`src/rtl/srl_updown_cnt.sv`:
```
// rtl/srl_updown_cnt.sv - clock-enabled SRL delay line plus loadable up/down counter.
// Optional triplicated counter with majority vote on output and feedback.
module srl_updown_cnt #(
    parameter int DEPTH = 16,
    parameter int WIDTH = 2,
    parameter int TMR   = 0
) (
    input  logic             CLK,
    input  logic             RST,
    input  logic             SRL_CE,
    input  logic             SRL_I,
    output logic             SRL_O,
    input  logic             CNT_CE,
    input  logic             CNT_L,
    input  logic             CNT_UP,
    input  logic [WIDTH-1:0] CNT_D,
    output logic [WIDTH-1:0] CNT_Q
);

    // Delay line: no reset so it maps onto SRL primitives; power-up contents are zero.
    logic [DEPTH-1:0] srl_q = '0;
    logic [DEPTH-1:0] srl_d;
    logic [DEPTH:0]   srl_shifted;

    always_comb begin
        srl_shifted = {srl_q, SRL_I};
        srl_d       = srl_q;
        if (SRL_CE) begin
            srl_d = srl_shifted[DEPTH-1:0];
        end
    end

    always_ff @(posedge CLK) begin
        srl_q <= srl_d;
    end

    assign SRL_O = srl_q[DEPTH-1];

    logic [WIDTH-1:0] cnt_vote;
    logic [WIDTH-1:0] cnt_d;

    always_comb begin
        cnt_d = cnt_vote;
        if (CNT_L) begin
            cnt_d = CNT_D;
        end else if (CNT_CE) begin
            if (CNT_UP) begin
                cnt_d = cnt_vote + WIDTH'(1);
            end else begin
                cnt_d = cnt_vote - WIDTH'(1);
            end
        end
    end

    generate
        if (TMR != 0) begin : g_tmr
            // Each copy reloads from the voted value so a single upset is scrubbed next edge.
            (* keep = "true", dont_touch = "true" *) logic [WIDTH-1:0] cnt_a_q;
            (* keep = "true", dont_touch = "true" *) logic [WIDTH-1:0] cnt_b_q;
            (* keep = "true", dont_touch = "true" *) logic [WIDTH-1:0] cnt_c_q;

            always_ff @(posedge CLK or posedge RST) begin
                if (RST) begin
                    cnt_a_q <= '0;
                end else begin
                    cnt_a_q <= cnt_d;
                end
            end

            always_ff @(posedge CLK or posedge RST) begin
                if (RST) begin
                    cnt_b_q <= '0;
                end else begin
                    cnt_b_q <= cnt_d;
                end
            end

            always_ff @(posedge CLK or posedge RST) begin
                if (RST) begin
                    cnt_c_q <= '0;
                end else begin
                    cnt_c_q <= cnt_d;
                end
            end

            assign cnt_vote = (cnt_a_q & cnt_b_q) | (cnt_a_q & cnt_c_q) | (cnt_b_q & cnt_c_q);
        end else begin : g_single
            logic [WIDTH-1:0] cnt_q;

            always_ff @(posedge CLK or posedge RST) begin
                if (RST) begin
                    cnt_q <= '0;
                end else begin
                    cnt_q <= cnt_d;
                end
            end

            assign cnt_vote = cnt_q;
        end
    endgenerate

    assign CNT_Q = cnt_vote;

endmodule

```
`config.mk`:
```
export PLATFORM = ihp-sg13g2
export DESIGN_NAME = srl_updown_cnt
export DESIGN_NICKNAME = d
export VERILOG_FILES = /design/src/rtl/srl_updown_cnt.sv
export SDC_FILE = /design/constraint.sdc
export NUM_CORES = 1
export LEC_CHECK = 0
export BUFFER_PORTS_ARGS = -buffer_cell sg13g2_buf_2
export CORE_ASPECT_RATIO = 1.2
export CORE_MARGIN = 35
export CORE_UTILIZATION = 30
export DETAILED_ROUTE_END_ITERATION = 6
export GPL_TIMING_DRIVEN = 0
export HOLD_SLACK_MARGIN = 0.15
export PLACE_DENSITY_LB_ADDON = 0.25
export SLEW_MARGIN = 20
export SYNTH_ARGS = -nofsm -noshare
export SYNTH_HDL_FRONTEND = slang
export SYNTH_SLANG_ARGS = --single-unit
```
`constraint.sdc`:
```
create_clock -name CLK -period 0.8 [get_ports CLK]
set_input_delay 0.16 -clock CLK [delete_from_list [all_inputs] [get_ports CLK]]
set_output_delay 0.16 -clock CLK [all_outputs]
set_load 0.02 [all_outputs]
```
Word-level counts from Yosys, hierarchy flattened

Cells that the tools add are included.

Flip-flop bits (word level): 18
Output and inout port bits: 3

Reduce and logical (&&, ||, !) cells: 1
Mux-type cells: 3
Add/sub/neg operators: 2

Operator list:

| cell                                                               | count |
|---|---|
| 2-bit two-way mux                                                  | 3 |
| 2-bit by 1-bit adder with 2-bit output, second input constant      | 1 |
| 2-bit nonzero test                                                 | 1 |
| 2-bit by 1-bit subtractor with 2-bit output, second input constant | 1 |

Depth between registers and ports, before layout

Gate-level depths: netlist (run 1).

Word-level depth: 4
Gate-level depth with buffers: 3

Least setup slack after synthesis (run 1)

OpenSTA, ideal clock, no wires.

Kind: reg-to-reg
From: register g_single.cnt_q[1], in the netlist CNT_Q[1]
To: register g_single.cnt_q[1], in the netlist CNT_Q[1]
Required time: 0.680 ns
Period minus slack after synthesis: 0.640 ns
Setup time: 0.120 ns
Buffers on the path: 0
Data arrival time: 0.521 ns
Setup slack: 0.160 ns
Stages on the path, launching flop included: 4
Path through: dfrbpq_1 nor2b_1 nor2b_1 nand3b_1

Word-level cells in the longest chain between the ends: 4
Elaborated cells on any way between the ends: 5

RTL lines:

| item                                                                                                  | line   | source |
|---|---|---|
| from (decl)                                                                                           | 88     | `logic [WIDTH-1:0] cnt_q;` |
| from (signal assigned)                                                                                | 94     | `cnt_q <= cnt_d;` |
| 2-bit by 1-bit subtractor with 2-bit output or 2-bit by 1-bit adder with 2-bit output (tied branches) | 50, 48 |  |
| 2-bit two-way mux *                                                                                   | 47     | `if (CNT_UP) begin` |
| 2-bit two-way mux *                                                                                   | 46     | `end else if (CNT_CE) begin` |
| 2-bit two-way mux *                                                                                   | 44     | `if (CNT_L) begin` |

Mark *: on every way between the ends. The rest lies on a longest branch, timed or not. The select of a mux whose other input is x is not followed.
A chain may end at the register's enable or synchronous reset.

Worst setup path after layout (run 1)

From: register g_single.cnt_q[0], in the netlist CNT_Q[0]
To: output CNT_Q[0]

RTL lines:

| item      | line | source |
|---|---|---|
| to (decl) | 17   | `output logic [WIDTH-1:0] CNT_Q` |

No word-level cell between the ends.

==> results of run 1 <==
cell usage after synthesis (all sizes together):
library cell,n,share of area (%)
nor2,1,0.52
inv,2,0.78
tiehi,1,0.52
mux2,16,22
o21ai,1,0.65
xnor2,2,2.1
nor2b,2,1.3
buf,2,6.5
a22oi,1,0.78
nand3b,1,0.91
dfrbpq,18,63
nand2,1,0.52
nand3,1,0.65
layer usage:
layer   wire length, um  vias up
Metal1                -      232
Metal2              924      160
Metal3              919        2
Metal4                8        0
Metal5                0        -
state kept, by name, indices dropped and copies added (netlist names):
signal / cells
srl_q: 16
CNT_Q: 2
final timing paths:
| path | from | to | slack (ns) | cells after the start |
|---|---|---|---|---|
| max | CNT_Q[0]$_DFFE_PP0P_ | CNT_Q[0] | 0.12 | 1 |
| min | CNT_L | CNT_Q[0]$_DFFE_PP0P_ | 0.16 | 2 |
| max reg2reg | CNT_Q[1]$_DFFE_PP0P_ | CNT_Q[1]$_DFFE_PP0P_ | 0.17 | 3 |
| min reg2reg | srl_q[2]$_DFFE_PP_ | srl_q[2]$_DFFE_PP_ | 0.32 | 1 |
| max in group asynchronous | RST | CNT_Q[1]$_DFFE_PP0P_ | 0.58 | 2 |
| min in group asynchronous | RST | CNT_Q[0]$_DFFE_PP0P_ | 0.20 | 2 |
kinds of logic after synthesis:
logic type / share of synthesized area, %
AOI/OAI and AO/OA: 1.43
and+or+nand+nor: 3.90
xor gates and xnor gates: 2.08
muxes: 21.6
buffers and inverters: 7.28
other: 0.520
DFF: 63.2
through the flow:
stage / hold WS (ns) / std cells / setup TNS [ns]
5_1_grt: 0.165 / 83 / 0
6_report: 0.162 / 83 / 0
2_1_floorplan: 0.241 / 64 / 0
3_5_place_dp: 0.310 / 75 / -0.122
4_1_cts: 0.161 / 83 / 0
3_3_place_gp: 0.306 / 74 / 0
cell type report:
cell class                      instances  area (um^2)
Multi-Input combinational cell         26          405
Clock buffer                            5         72.6
Sequential cell                        18          882
Fill cell                             279         2750
Inverter                                2         10.9
Timing Repair Buffer                   12          114
Clock inverter                          2         10.9
Tie cell                               16          116
Buffer                                  2         90.7
placed cells by master (no fill, tap or decap), drive strengths merged, types with 2 or more instances in the layout:
cell and count:
tiehi 16, xnor2 2, mux2 16, nor2b 2, dfrbpq 18, buf 18, inv 4
power by group through the flow:
| stage | Combinational, W | Sequential (W) | Clock, W |
|---|---|---|---|
| 6_report | 0.000336 | 0.00173 | 0.000428 |
| 2_1_floorplan | 0.000248 | 0.00173 | 0 |
| 4_1_cts | 0.000345 | 0.00174 | 0.000446 |
| 5_1_grt | 0.000367 | 0.00176 | 0.000482 |
| 3_5_place_dp | 0.000337 | 0.00175 | 0 |
| 3_3_place_gp | 0.000333 | 0.00174 | 0 |
==> key figures, run 1 <==
Clocking
  – TritonCTS buffer count: 5
  – Number of setup buffers added after CTS: 0
  – Clock insertion delay at the later pin of the skew report: between 0.15 and 0.2 ns
  – Clock-pin transition on the worst setup and hold timing paths: ~0.040 ns
  – # clock sinks: 18
  – Clock tree from TritonCTS: built
  – Clock root buffer master: buf_4
  – Number of buffers on the longest clock path: 2
  – Hold Buf Count CTS: 1
  – Quantity of gates resized following cts: 0
  – H-Tree Level Count: 2

Drt
  – Detailed Route Iter0 Violations: 8
  – Via-per-instance ratio: approximately 4.7
  – Detail Route Antenna Nets: 0
  – DRC violation count after routing: 0
  – Total detailed-routing wirelength: 1850 um
  – Iteration count of the initial detailed-routing pass: 4
  – Average wire length per cell after detail routing: 22.3 um
  – Total via count after detailed routing: just under 400

Placed design
  – Worst setup slack before clock tree synthesis: -0.0210 ns
  – HPWL Detailed: between 1000 and 1500 um
  – Dpl cell area: around 1600 um^2
  – Global placement routability congestion: between 0.5 and 0.6
  – Count of input and output buffers: 10

STA
  – Minimum clock period: 0.680 ns
  – Crit share post-route: 85.0%
  – Final hold violation count: 0
  – Slack of the critical path: between 0.1 and 0.15 ns
  – Relative slew slack: 91.5%
  – Count of pins over their slew limit: 0
  – Number of max-fanout violations in the final report: 0
  – Number of failing setup endpoints in the final timing report: 0
  – Maximum clock frequency: 1470 MHz
  – Final worst clock skew: between 0.001 and 0.0015 ns
  – Unrepaired setup endpoints after global routing: no
  – Transition time at the pin with the least slew margin: ~0.21 ns

Logic synthesis
  – Sequential fraction of the synthesis area: a little over three fifths
  – Combined area of all synthesized cells: ~1400 um^2
  – Post-synthesis register bit count: 18
  – Mapped Cells: 49
  – Unique masters post-synth: 14
  – Mean cell area of the mapped netlist: 28.5 um^2
  – Synth Warn #: 1

Worst setup path
  – Crit-path leading delay family: flip-flops
  – Startpoint class of the critical path: register
  – Worst path required time: about 0.64 ns
  – Worst stage delay on the critical path: ~0.22 ns
  – Crit Path Class: reg -> out
  – Slowest cell on crit path: dfrbpq_1
  – Cells along the critical path: buf_2
  – CP bufs+invs: 1
  – Arrival time at the worst endpoint: between 0.5 and 0.6 ns
  – Nature of the critical path endpoint: output pin
  – Maximum fanout encountered on the critical timing path: 3

Power and ir drop
  – Combinational fraction of design power: 13.5%
  – Worst supply voltage drop on vdd: about 0.0057 V
  – Part of the power in registers: 69.4%
  – Proportion of power drawn by the clock network: between 10% and 20%
  – Switching fraction of total power: between 10% and 20%
  – P_leak: around 180 nW
  – Post-route total power: ~0.0025 W
  – Cell Pwr Density: 1470 nW/um^2
  – Net switching power: between 0.0003 and 0.0004 W
  – Internal power: approximately 0.0021 W

Layout
  – Post-Layout Inst Area: 1700 um^2
  – Fin util: 38.3%
  – Ratio of cells with drive above 1 in the final layout: approximately 28%
  – Antenna fix cells: 0
  – Fin nets: 92
  – Area grow syn2layout: 22.0%

Global route
  – Total routing usage reported by global routing: 1.43%
  – Metal3 routing resource usage after global routing: between 2 and 3%
  – Metal2 Usage GRT: under 10%
  – Via count of the first global-routing pass: between 400 and 500
  – First-pass GRT wire length: 2820 um
  – GR Util Metal4: 0%
  – Layer carrying the most global-route usage: Metal2
  – Number of antenna violations at the first check in global routing: 0
  – Largest net degree at the start of global routing: 9
  – Overflow left after global routing: 0

Die
  – Count of pins on the block boundary: 12
  – Std cell rows: 19
  – Die area: approximately 19000 um^2
  – Tap cells: 0
  – Height of the die: ~140 um
  – Core Box Area: roughly 4400 um^2
  – DIE WIDTH: roughly 130 um
  – Effective utilization at floorplan: 31.4%

Min path
  – HP Class: in -> reg

Job
  – MaxCap Viol Count: 0

Outcome
  – Result of the run: finished clean
Power figures use the tool's default switching activity.
==> run 2, diff against run 1 <==
--- a/config.mk
+++ b/config.mk
@@ -5,6 +5,7 @@
 export SDC_FILE = /design/constraint.sdc
 export NUM_CORES = 1
 export LEC_CHECK = 0
+export ABC_AREA = 1
 export BUFFER_PORTS_ARGS = -buffer_cell sg13g2_buf_2
 export CORE_ASPECT_RATIO = 1.2
 export CORE_MARGIN = 35
==> run 2 against run 1 <==
Against the previous run:
- clock-buffer cell count is the same
- utilization is 0.57 points higher
- non-clock buffer count rose by 3
- synthesized cell count grew 49%
- clock skew is 0.0021 ns higher
- via count rose by 33%
- setup slack worse by 0.055 ns
- cell area rose by 1.5%
- combinational power decreased by 41%
- final cell count increased by 31%
- critical path type is now in -> reg
- highest routed layer unchanged
- critical endpoint is now CNT_Q[0]$_DFFE_PP0P_
- global-route usage is 0.29 points higher
- largest power group unchanged
==> key figures, run 2 <==
Outcome
  – Result of the run: finished clean

Placed design
  – Global placement routability congestion: 0.510 (-1.2%)
  – Count of input and output buffers: 10 (unchanged)
  – Worst setup slack before clock tree synthesis: -0.191 ns (-0.170 ns)
  – HPWL Detailed: 1740 um (+17%)
  – Dpl cell area: 1620 um^2 (+1.2%)

Layout
  – Ratio of cells with drive above 1 in the final layout: 20.2% (-7.5 points)
  – Register name with the most flops: srl_q
  – Fin nets: 118 (+28%)
  – Footprint of the flip-flops and latches: 882 um^2 (unchanged)
  – Commonest non-fill, non-tap cells in the layout: dfrbpq_1, tiehi, inv_1, buf_2, nand2_1
  – Number of flip-flops under the largest register name: 16 (unchanged)
  – Area of the multi-input gates: 381 um^2 (-5.8%)
  – Area grow syn2layout: 23.3%
  – Post-Layout Inst Area: 1730 um^2 (+1.5%)
  – Most common library cell in the layout ignoring fill and taps: dfrbpq_1
  – Count of fill cells added during filler insertion: 292 (+4.7%)
  – Antenna fix cells: 0 (unchanged)

Drt
  – Total via count after detailed routing: 523 (+33%)
  – Via-per-instance ratio: 4.80 (+1.1%)
  – Average wire length per cell after detail routing: 20.1 um (-10%)
  – DRC violation count after routing: 0 (unchanged)
  – Detail Route Antenna Nets: 0 (unchanged)
  – Iteration count of the initial detailed-routing pass: 3 (-1)
  – Detailed Route Iter0 Violations: 12 (+4)
  – Total detailed-routing wirelength: 2190 um (+18%)

Power and ir drop
  – Worst supply voltage drop on vdd: 0.00535 V (-5.5%)
  – Post-route total power: 0.00205 W (-18%)
  – P_leak: 176 nW (-2.8%)
  – Cell Pwr Density: 1190 nW/um^2 (-19%)

Min path
  – HP Class: in -> reg
  – Launch instance of the worst min-delay path: SRL_I

Worst setup path
  – Arrival time at the worst endpoint: 0.80 ns (+0.28 ns)
  – Startpoint class of the critical path: input port
  – Launching point of the worst reg2reg path: CNT_Q[1]$_DFFE_PP0P_
  – Worst stage delay on the critical path: 0.36 ns (+0.14 ns)
  – Worst setup startpoint: CNT_CE
  – Maximum fanout encountered on the critical timing path: 3 (unchanged)
  – Slowest cell on crit path: dlygate4sd3_1
  – Crit Path Class: in -> reg
  – Nature of the critical path endpoint: register
  – Cells along the critical path: dlygate4sd3_1 -> buf_2 -> nor2_2 -> a22oi_1 -> o21ai_1
  – Worst path required time: 0.86 ns (+0.22 ns)

Logic synthesis
  – Top area cells in the synthesized netlist: dfrbpq_1, mux2_1, nand2_1, o21ai_1, inv_1
  – Mux cell area share after synthesis: 5.18% (-16 points)
  – Most used flip-flop cell after synthesis: dfrbpq_1
  – Synth Warn #: 1 (unchanged)
  – Mapped Cells: 73 (+49%)
  – Combinational family with the most area after synthesis: simple AND/OR/NAND/NOR gates
  – Parity-gate share of the synthesized area counting xor and xnor cells: 1.04% (-1.0 points)
  – Top cell types by occurrence after synthesis: dfrbpq_1, inv_1, nand2_1, o21ai_1, nor2_1
  – Unique masters post-synth: 15 (+1)
  – Post-synthesis register bit count: 18 (unchanged)
  – Yosys top cell by area: dfrbpq_1
  – Area fraction in compound gates after synthesis: 9.84% (+8.4 points)
  – Mean cell area of the mapped netlist: 19.2 um^2 (-33%)
  – Most instantiated library cell after synthesis: dfrbpq_1
  – Combined area of all synthesized cells: 1400 um^2 (+0.39%)
  – Sequential fraction of the synthesis area: 63.0% (-0.25 points)
  – Share of the synthesized area in the top cell type: 63.0% (-0.25 points)
  – Simple-Gate Fraction of Synth Area: 10.9% (+7.0 points)

Global route
  – Number of antenna violations at the first check in global routing: 0 (unchanged)
  – Via count of the first global-routing pass: 566 (+32%)
  – Total routing usage reported by global routing: 1.72% (+0.29 points)
  – Largest net degree at the start of global routing: 9 (unchanged)
  – Overflow left after global routing: 0 (unchanged)
  – First-pass GRT wire length: 3550 um (+26%)

Clocking
  – H-Tree Level Count: 2 (unchanged)
  – TritonCTS buffer count: 5 (unchanged)
  – # clock sinks: 18 (unchanged)
  – Number of setup buffers added after CTS: 0 (unchanged)
  – Clock tree from TritonCTS: built
  – Clock-pin transition on the worst setup and hold timing paths: 0.04 ns (about the same)
  – Number of buffers on the longest clock path: 2 (unchanged)
  – Clock root buffer master: buf_4
  – Clock insertion delay at the later pin of the skew report: 0.18 ns (about the same)

STA
  – Slack of the critical path: 0.0657 ns (-0.0547 ns)
  – Hold slack: 0.168 ns (+0.00571 ns)
  – Final hold violation count: 0 (unchanged)
  – Crit share post-route: 91.8% (+6.8 points)
  – Number of max-fanout violations in the final report: 0 (unchanged)
  – Unrepaired setup endpoints after global routing: no
  – Number of failing setup endpoints in the final timing report: 0 (unchanged)
  – Final worst clock skew: 0.00349 ns (+0.00208 ns)
  – Minimum clock period: 0.734 ns (+0.0547 ns)
  – Maximum clock frequency: 1360 MHz (-7.4%)
  – Count of pins over their slew limit: 0 (unchanged)
  – Setup TNS: 0 ns (unchanged)
  – Relative slew slack: 93.3% (+1.8 points)
  – Transition time at the pin with the least slew margin: 0.169 ns (-0.0449 ns)

Die
  – DIE WIDTH: 132 um (about the same)
  – Height of the die: 145 um (+0.10%)
  – Std cell rows: 19 (unchanged)
  – Core Box Area: 4450 um^2 (unchanged)
  – Die area: 19200 um^2 (+0.19%)
  – Effective utilization at floorplan: 31.5% (+0.12 points)
  – Tap cells: 0 (unchanged)
  – Count of pins on the block boundary: 12 (unchanged)

Job
  – MaxCap Viol Count: 0 (unchanged)
run 2: metrics by stage:
| stage | utilization, % | std cells |
|---|---|---|
| floorplan | - | 88 |
| detailed placement | 36.5 | 101 |
| CTS | 38.7 | 109 |
| finish | 38.8 | 109 |
| global placement | 36.0 | 98 |
| global route | 38.8 | 109 |
run 2: critical path, delay by kind of cell:
kind                   cells  cell delay (ns)
AOI/OAI and AO/OA          2             0.11
and+or+nand+nor            1             0.08
buffers and inverters      2             0.44
run 2: cells by family after synthesis:
family,count (synthesis)
XOR/XNOR,1
other,1
flip-flops,18
buffers and inverters,14
AO/OA/AOI/OAI,15
AND/OR/NAND/NOR,20
multiplexers,4
run 2: repair_timing:
action                                  in CTS  in global routing
hold buffers                                 1                  0
resized for setup                            0                  2
hold endpoints to repair                     1                  0
endpoints found under the setup margin       0                 11
run 2: cell type report:
class                           instances  area share [%]
Tie cell                               16            6.72
Clock inverter                          2           0.630
Inverter                               11            4.20
Timing Repair Buffer                   14            7.56
Buffer                                  3            3.57
Clock buffer                            5            4.20
Sequential cell                        18            51.1
Multi-Input combinational cell         40            22.1
run 2: final timing paths:
check,slack (ns),endpoint,depth (start not counted)
min in group asynchronous,0.20,CNT_Q[1]$_DFFE_PP0P_,2
min,0.17,srl_q[0]$_DFFE_PP_,2
max in group asynchronous,0.58,CNT_Q[0]$_DFFE_PP0P_,2
max reg2reg,0.14,CNT_Q[1]$_DFFE_PP0P_,5
max,0.07,CNT_Q[0]$_DFFE_PP0P_,5
min reg2reg,0.29,srl_q[3]$_DFFE_PP_,2
run 2: metal layers:
layer / GRT usage (%) / up-vias / routed length, um
Metal1: - / 302 / -
Metal2: 3.67 / 219 / 1060
Metal3: 3.25 / 2 / 1130
Metal4: 0 / 0 / 2
Metal5: 0 / - / 0
run 2: power breakdown:
group	switching, W	internal (W)
sequential	0.0000384	0.00137
combinational	0.000104	0.0000939
clock	0.000209	0.000237
total	0.000351	0.00170
==> run 3, diff against run 2 <==
--- a/config.mk
+++ b/config.mk
@@ -7,9 +7,7 @@
 export LEC_CHECK = 0
 export ABC_AREA = 1
 export BUFFER_PORTS_ARGS = -buffer_cell sg13g2_buf_2
-export CORE_ASPECT_RATIO = 1.2
-export CORE_MARGIN = 35
-export CORE_UTILIZATION = 30
+export CORE_UTILIZATION = 35
 export DETAILED_ROUTE_END_ITERATION = 6
 export GPL_TIMING_DRIVEN = 0
 export HOLD_SLACK_MARGIN = 0.15
==> run 3 against run 2 <==
Against the previous run:
- die area down 50%
- setup slack got worse by 0.030 ns
- clock power is 26% lower
- first-iteration DRC count down 25%
- critical endpoint is now CNT_Q[1]$_DFFE_PP0P_
- largest power group unchanged
==> key figures, run 3 (synthesis results as in run 2) <==
Worst setup path
  – Slowest cell on crit path: dlygate4sd3_1
  – Launching point of the worst reg2reg path: CNT_Q[1]$_DFFE_PP0P_
  – Internal reg-to-reg setup slack: 0.15 ns (about the same)
  – Worst path required time: 0.88 ns (+0.02 ns)
  – Worst setup startpoint: CNT_CE
  – Capture point of the critical path: CNT_Q[1]$_DFFE_PP0P_
  – R2r endpoint: CNT_Q[1]$_DFFE_PP0P_
  – Startpoint class of the critical path: input port
  – Nature of the critical path endpoint: register
  – Maximum fanout encountered on the critical timing path: 3 (unchanged)
  – Worst reg2reg path depth: 5 (unchanged)
  – Worst stage delay on the critical path: 0.36 ns (about the same)
  – Arrival time at the worst endpoint: 0.84 ns (+0.04 ns)
  – Crit Path Class: in -> reg
  – Cells along the critical path: dlygate4sd3_1 -> buf_2 -> nor2_1 -> inv_1 -> nand3_1 -> nand2_1

Clocking
  – Clock-pin transition on the worst setup and hold timing paths: 0.05 ns (about the same)
  – Number of setup buffers added after CTS: 0 (unchanged)
  – TritonCTS buffer count: 5 (unchanged)
  – Clock insertion delay at the later pin of the skew report: 0.19 ns (about the same)
  – Clock root buffer master: buf_2
  – H-Tree Level Count: 2 (unchanged)
  – Clock tree from TritonCTS: built
  – Number of buffers on the longest clock path: 2 (unchanged)
  – # clock sinks: 18 (unchanged)

Placed design
  – Global placement routability congestion: 0.447 (-12%)
  – Count of input and output buffers: 10 (unchanged)
  – HPWL Detailed: 1450 um (-17%)
  – Total placed cells including tap cells: 101 (unchanged)

Power and ir drop
  – Combinational fraction of design power: 10.6% (+0.9 points)
  – P_leak: 138 nW (-22%)
  – Post-route total power: 0.00194 W (-5.5%)
  – Part of the power in registers: 72.4% (+3.8 points)
  – Worst supply voltage drop on vdd: 0.00625 V (+17%)
  – Internal power: 0.00159 W (-6.1%)
  – Net switching power: 0.000341 W (-3.0%)
  – Proportion of power drawn by the clock network: 17.0% (-4.8 points)
  – Cell Pwr Density: 1110 nW/um^2 (-6.5%)
  – Switching fraction of total power: 17.6% (+0.46 points)

Layout
  – Fin nets: 121 (+2.5%)
  – Final standard cell count with taps included and fillers excluded: 112 (+2.8%)
  – Number of flip-flops under the largest register name: 16 (unchanged)
  – Ratio of cells with drive above 1 in the final layout: 18.8% (-1.4 points)
  – Commonest non-fill, non-tap cells in the layout: dfrbpq_1, buf_2, tiehi, inv_1, nand2_1
  – Register name with the most flops: srl_q
  – Most common library cell in the layout ignoring fill and taps: dfrbpq_1
  – Antenna fix cells: 0 (unchanged)
  – Fin util: 45.9% (+7.1 points)
  – Area grow syn2layout: 24.6%

STA
  – Final worst clock skew: 0.00558 ns (+0.00209 ns)
  – Maximum clock frequency: 1310 MHz (-4.0%)
  – Count of pins over their slew limit: 0 (unchanged)
  – Setup TNS: 0 ns (unchanged)
  – Number of max-fanout violations in the final report: 0 (unchanged)
  – Crit share post-route: 95.6% (+3.8 points)
  – Minimum clock period: 0.765 ns (+0.0304 ns)
  – Unrepaired setup endpoints after global routing: no
  – Transition time at the pin with the least slew margin: 0.165 ns (-0.00364 ns)
  – Relative slew slack: 93.4% (+0.15 points)
  – Final hold violation count: 0 (unchanged)
  – Hold slack: 0.196 ns (+0.0280 ns)
  – Number of failing setup endpoints in the final timing report: 0 (unchanged)

Die
  – DIE WIDTH: 98.3 um (-26%)
  – Height of the die: 98.3 um (-32%)
  – Count of pins on the block boundary: 12 (unchanged)
  – Tap cells: 0 (unchanged)
  – Effective utilization at floorplan: 36.8% (+5.3 points)
  – Std cell rows: 16 (-3)
  – Core Box Area: 3800 um^2 (-14%)
  – Die area: 9660 um^2 (-50%)

Drt
  – Via-per-instance ratio: 4.66 (-2.9%)
  – Detail Route Antenna Nets: 0 (unchanged)
  – Detailed-routed wire length on Metal3: 900 um (-20%)
  – DRC violation count after routing: 0 (unchanged)
  – Wire length on Metal4: 34 um (+1600%)
  – Total detailed-routing wirelength: 1980 um (-9.4%)
  – Metal2 wire length: 1050 um (-0.95%)
  – Total via count after detailed routing: 522 (-0.19%)
  – Iteration count of the initial detailed-routing pass: 4 (+1)
  – Average wire length per cell after detail routing: 17.7 um (-12%)
  – Detailed Route Iter0 Violations: 9 (-3)

Global route
  – Total routing usage reported by global routing: 3.36% (+1.6 points)
  – Largest net degree at the start of global routing: 9 (unchanged)
  – Via count of the first global-routing pass: 548 (-3.2%)
  – Number of antenna violations at the first check in global routing: 0 (unchanged)
  – First-pass GRT wire length: 3260 um (-8.1%)
  – Overflow left after global routing: 0 (unchanged)

Job
  – MaxCap Viol Count: 0 (unchanged)

Min path
  – HP Class: in -> async

Outcome
  – Result of the run: finished clean
==> run 3: changes by cell type in the layout (fill, tap and decap cells not counted) <==
cell / before / now
buf_2: 11 / 16
buf_4: 6 / 1
dlygate4sd3_1: 1 / 4
nor2_1: 6 / 7
nor2_2: 1 / 0
==> run 3: repair_timing <==
item / 4_1_cts / 5_1_grt
gates resized for setup: 0 / 1
setup endpoints to repair: 0 / 3
hold buffers: 1 / 3
endpoints found under the hold margin: 1 / 4
==> run 3: cell type report <==
class / instances / area, um^2
fillers: 232 / 2060
repair buffers: 17 / 180
inverters: 11 / 72.6
plain buffers: 3 / 61.7
tie cells: 16 / 116
clock buffers: 5 / 45.4
multi-input cells: 40 / 377
clock inverters: 2 / 10.9
flip-flops and latches: 18 / 882
==> run 3: critical path, delay by kind of cell <==
kind / cells / cell delay [ns]
buf+inv: 3 / 0.49
simple gates: 3 / 0.19
==> run 3: power by group through the flow <==
| stage | clock [W] | combinational [W] | sequential, W |
|---|---|---|---|
| 2_1_floorplan | 0 | 0.000122 | 0.00142 |
| 4_1_cts | 0.000351 | 0.000198 | 0.00140 |
| 3_3_place_gp | 0 | 0.000185 | 0.00142 |
| 3_5_place_dp | 0 | 0.000192 | 0.00142 |
| 6_report | 0.000330 | 0.000205 | 0.00140 |
| 5_1_grt | 0.000392 | 0.000230 | 0.00141 |
==> run 3: stage by stage <==
stage               area (um^2)  setup WS [ns]
floorplan                  1510          0.143
global placement           1600          0.155
detailed placement         1620         -0.181
CTS                        1690         0.0232
global route               1750         0.0199
finish                     1750         0.0353
==> run 3: how the worst min path moves through the flow <==
stage,slack [ns],cells past startpoint,from,endpoint
3_3_place_gp,0.28,2,srl_q[2]$_DFFE_PP_,srl_q[3]$_DFFE_PP_
4_1_cts,0.16,2,SRL_I,srl_q[0]$_DFFE_PP_
2_1_floorplan,0.27,2,srl_q[12]$_DFFE_PP_,srl_q[13]$_DFFE_PP_
6_report,0.20,2,RST,CNT_Q[1]$_DFFE_PP0P_
5_1_grt,0.17,2,RST,CNT_Q[1]$_DFFE_PP0P_
3_5_place_dp,0.28,2,srl_q[12]$_DFFE_PP_,srl_q[13]$_DFFE_PP_
==> run 3: layer usage <==
layer / global-route usage [%] / part of all wire, % / vias to the layer above
Metal5: 0 / 0 / -
Metal4: 0 / 1.7 / 0
Metal3: 5.30 / 45 / 2
Metal1: - / - / 305
Metal2: 8.56 / 53 / 215
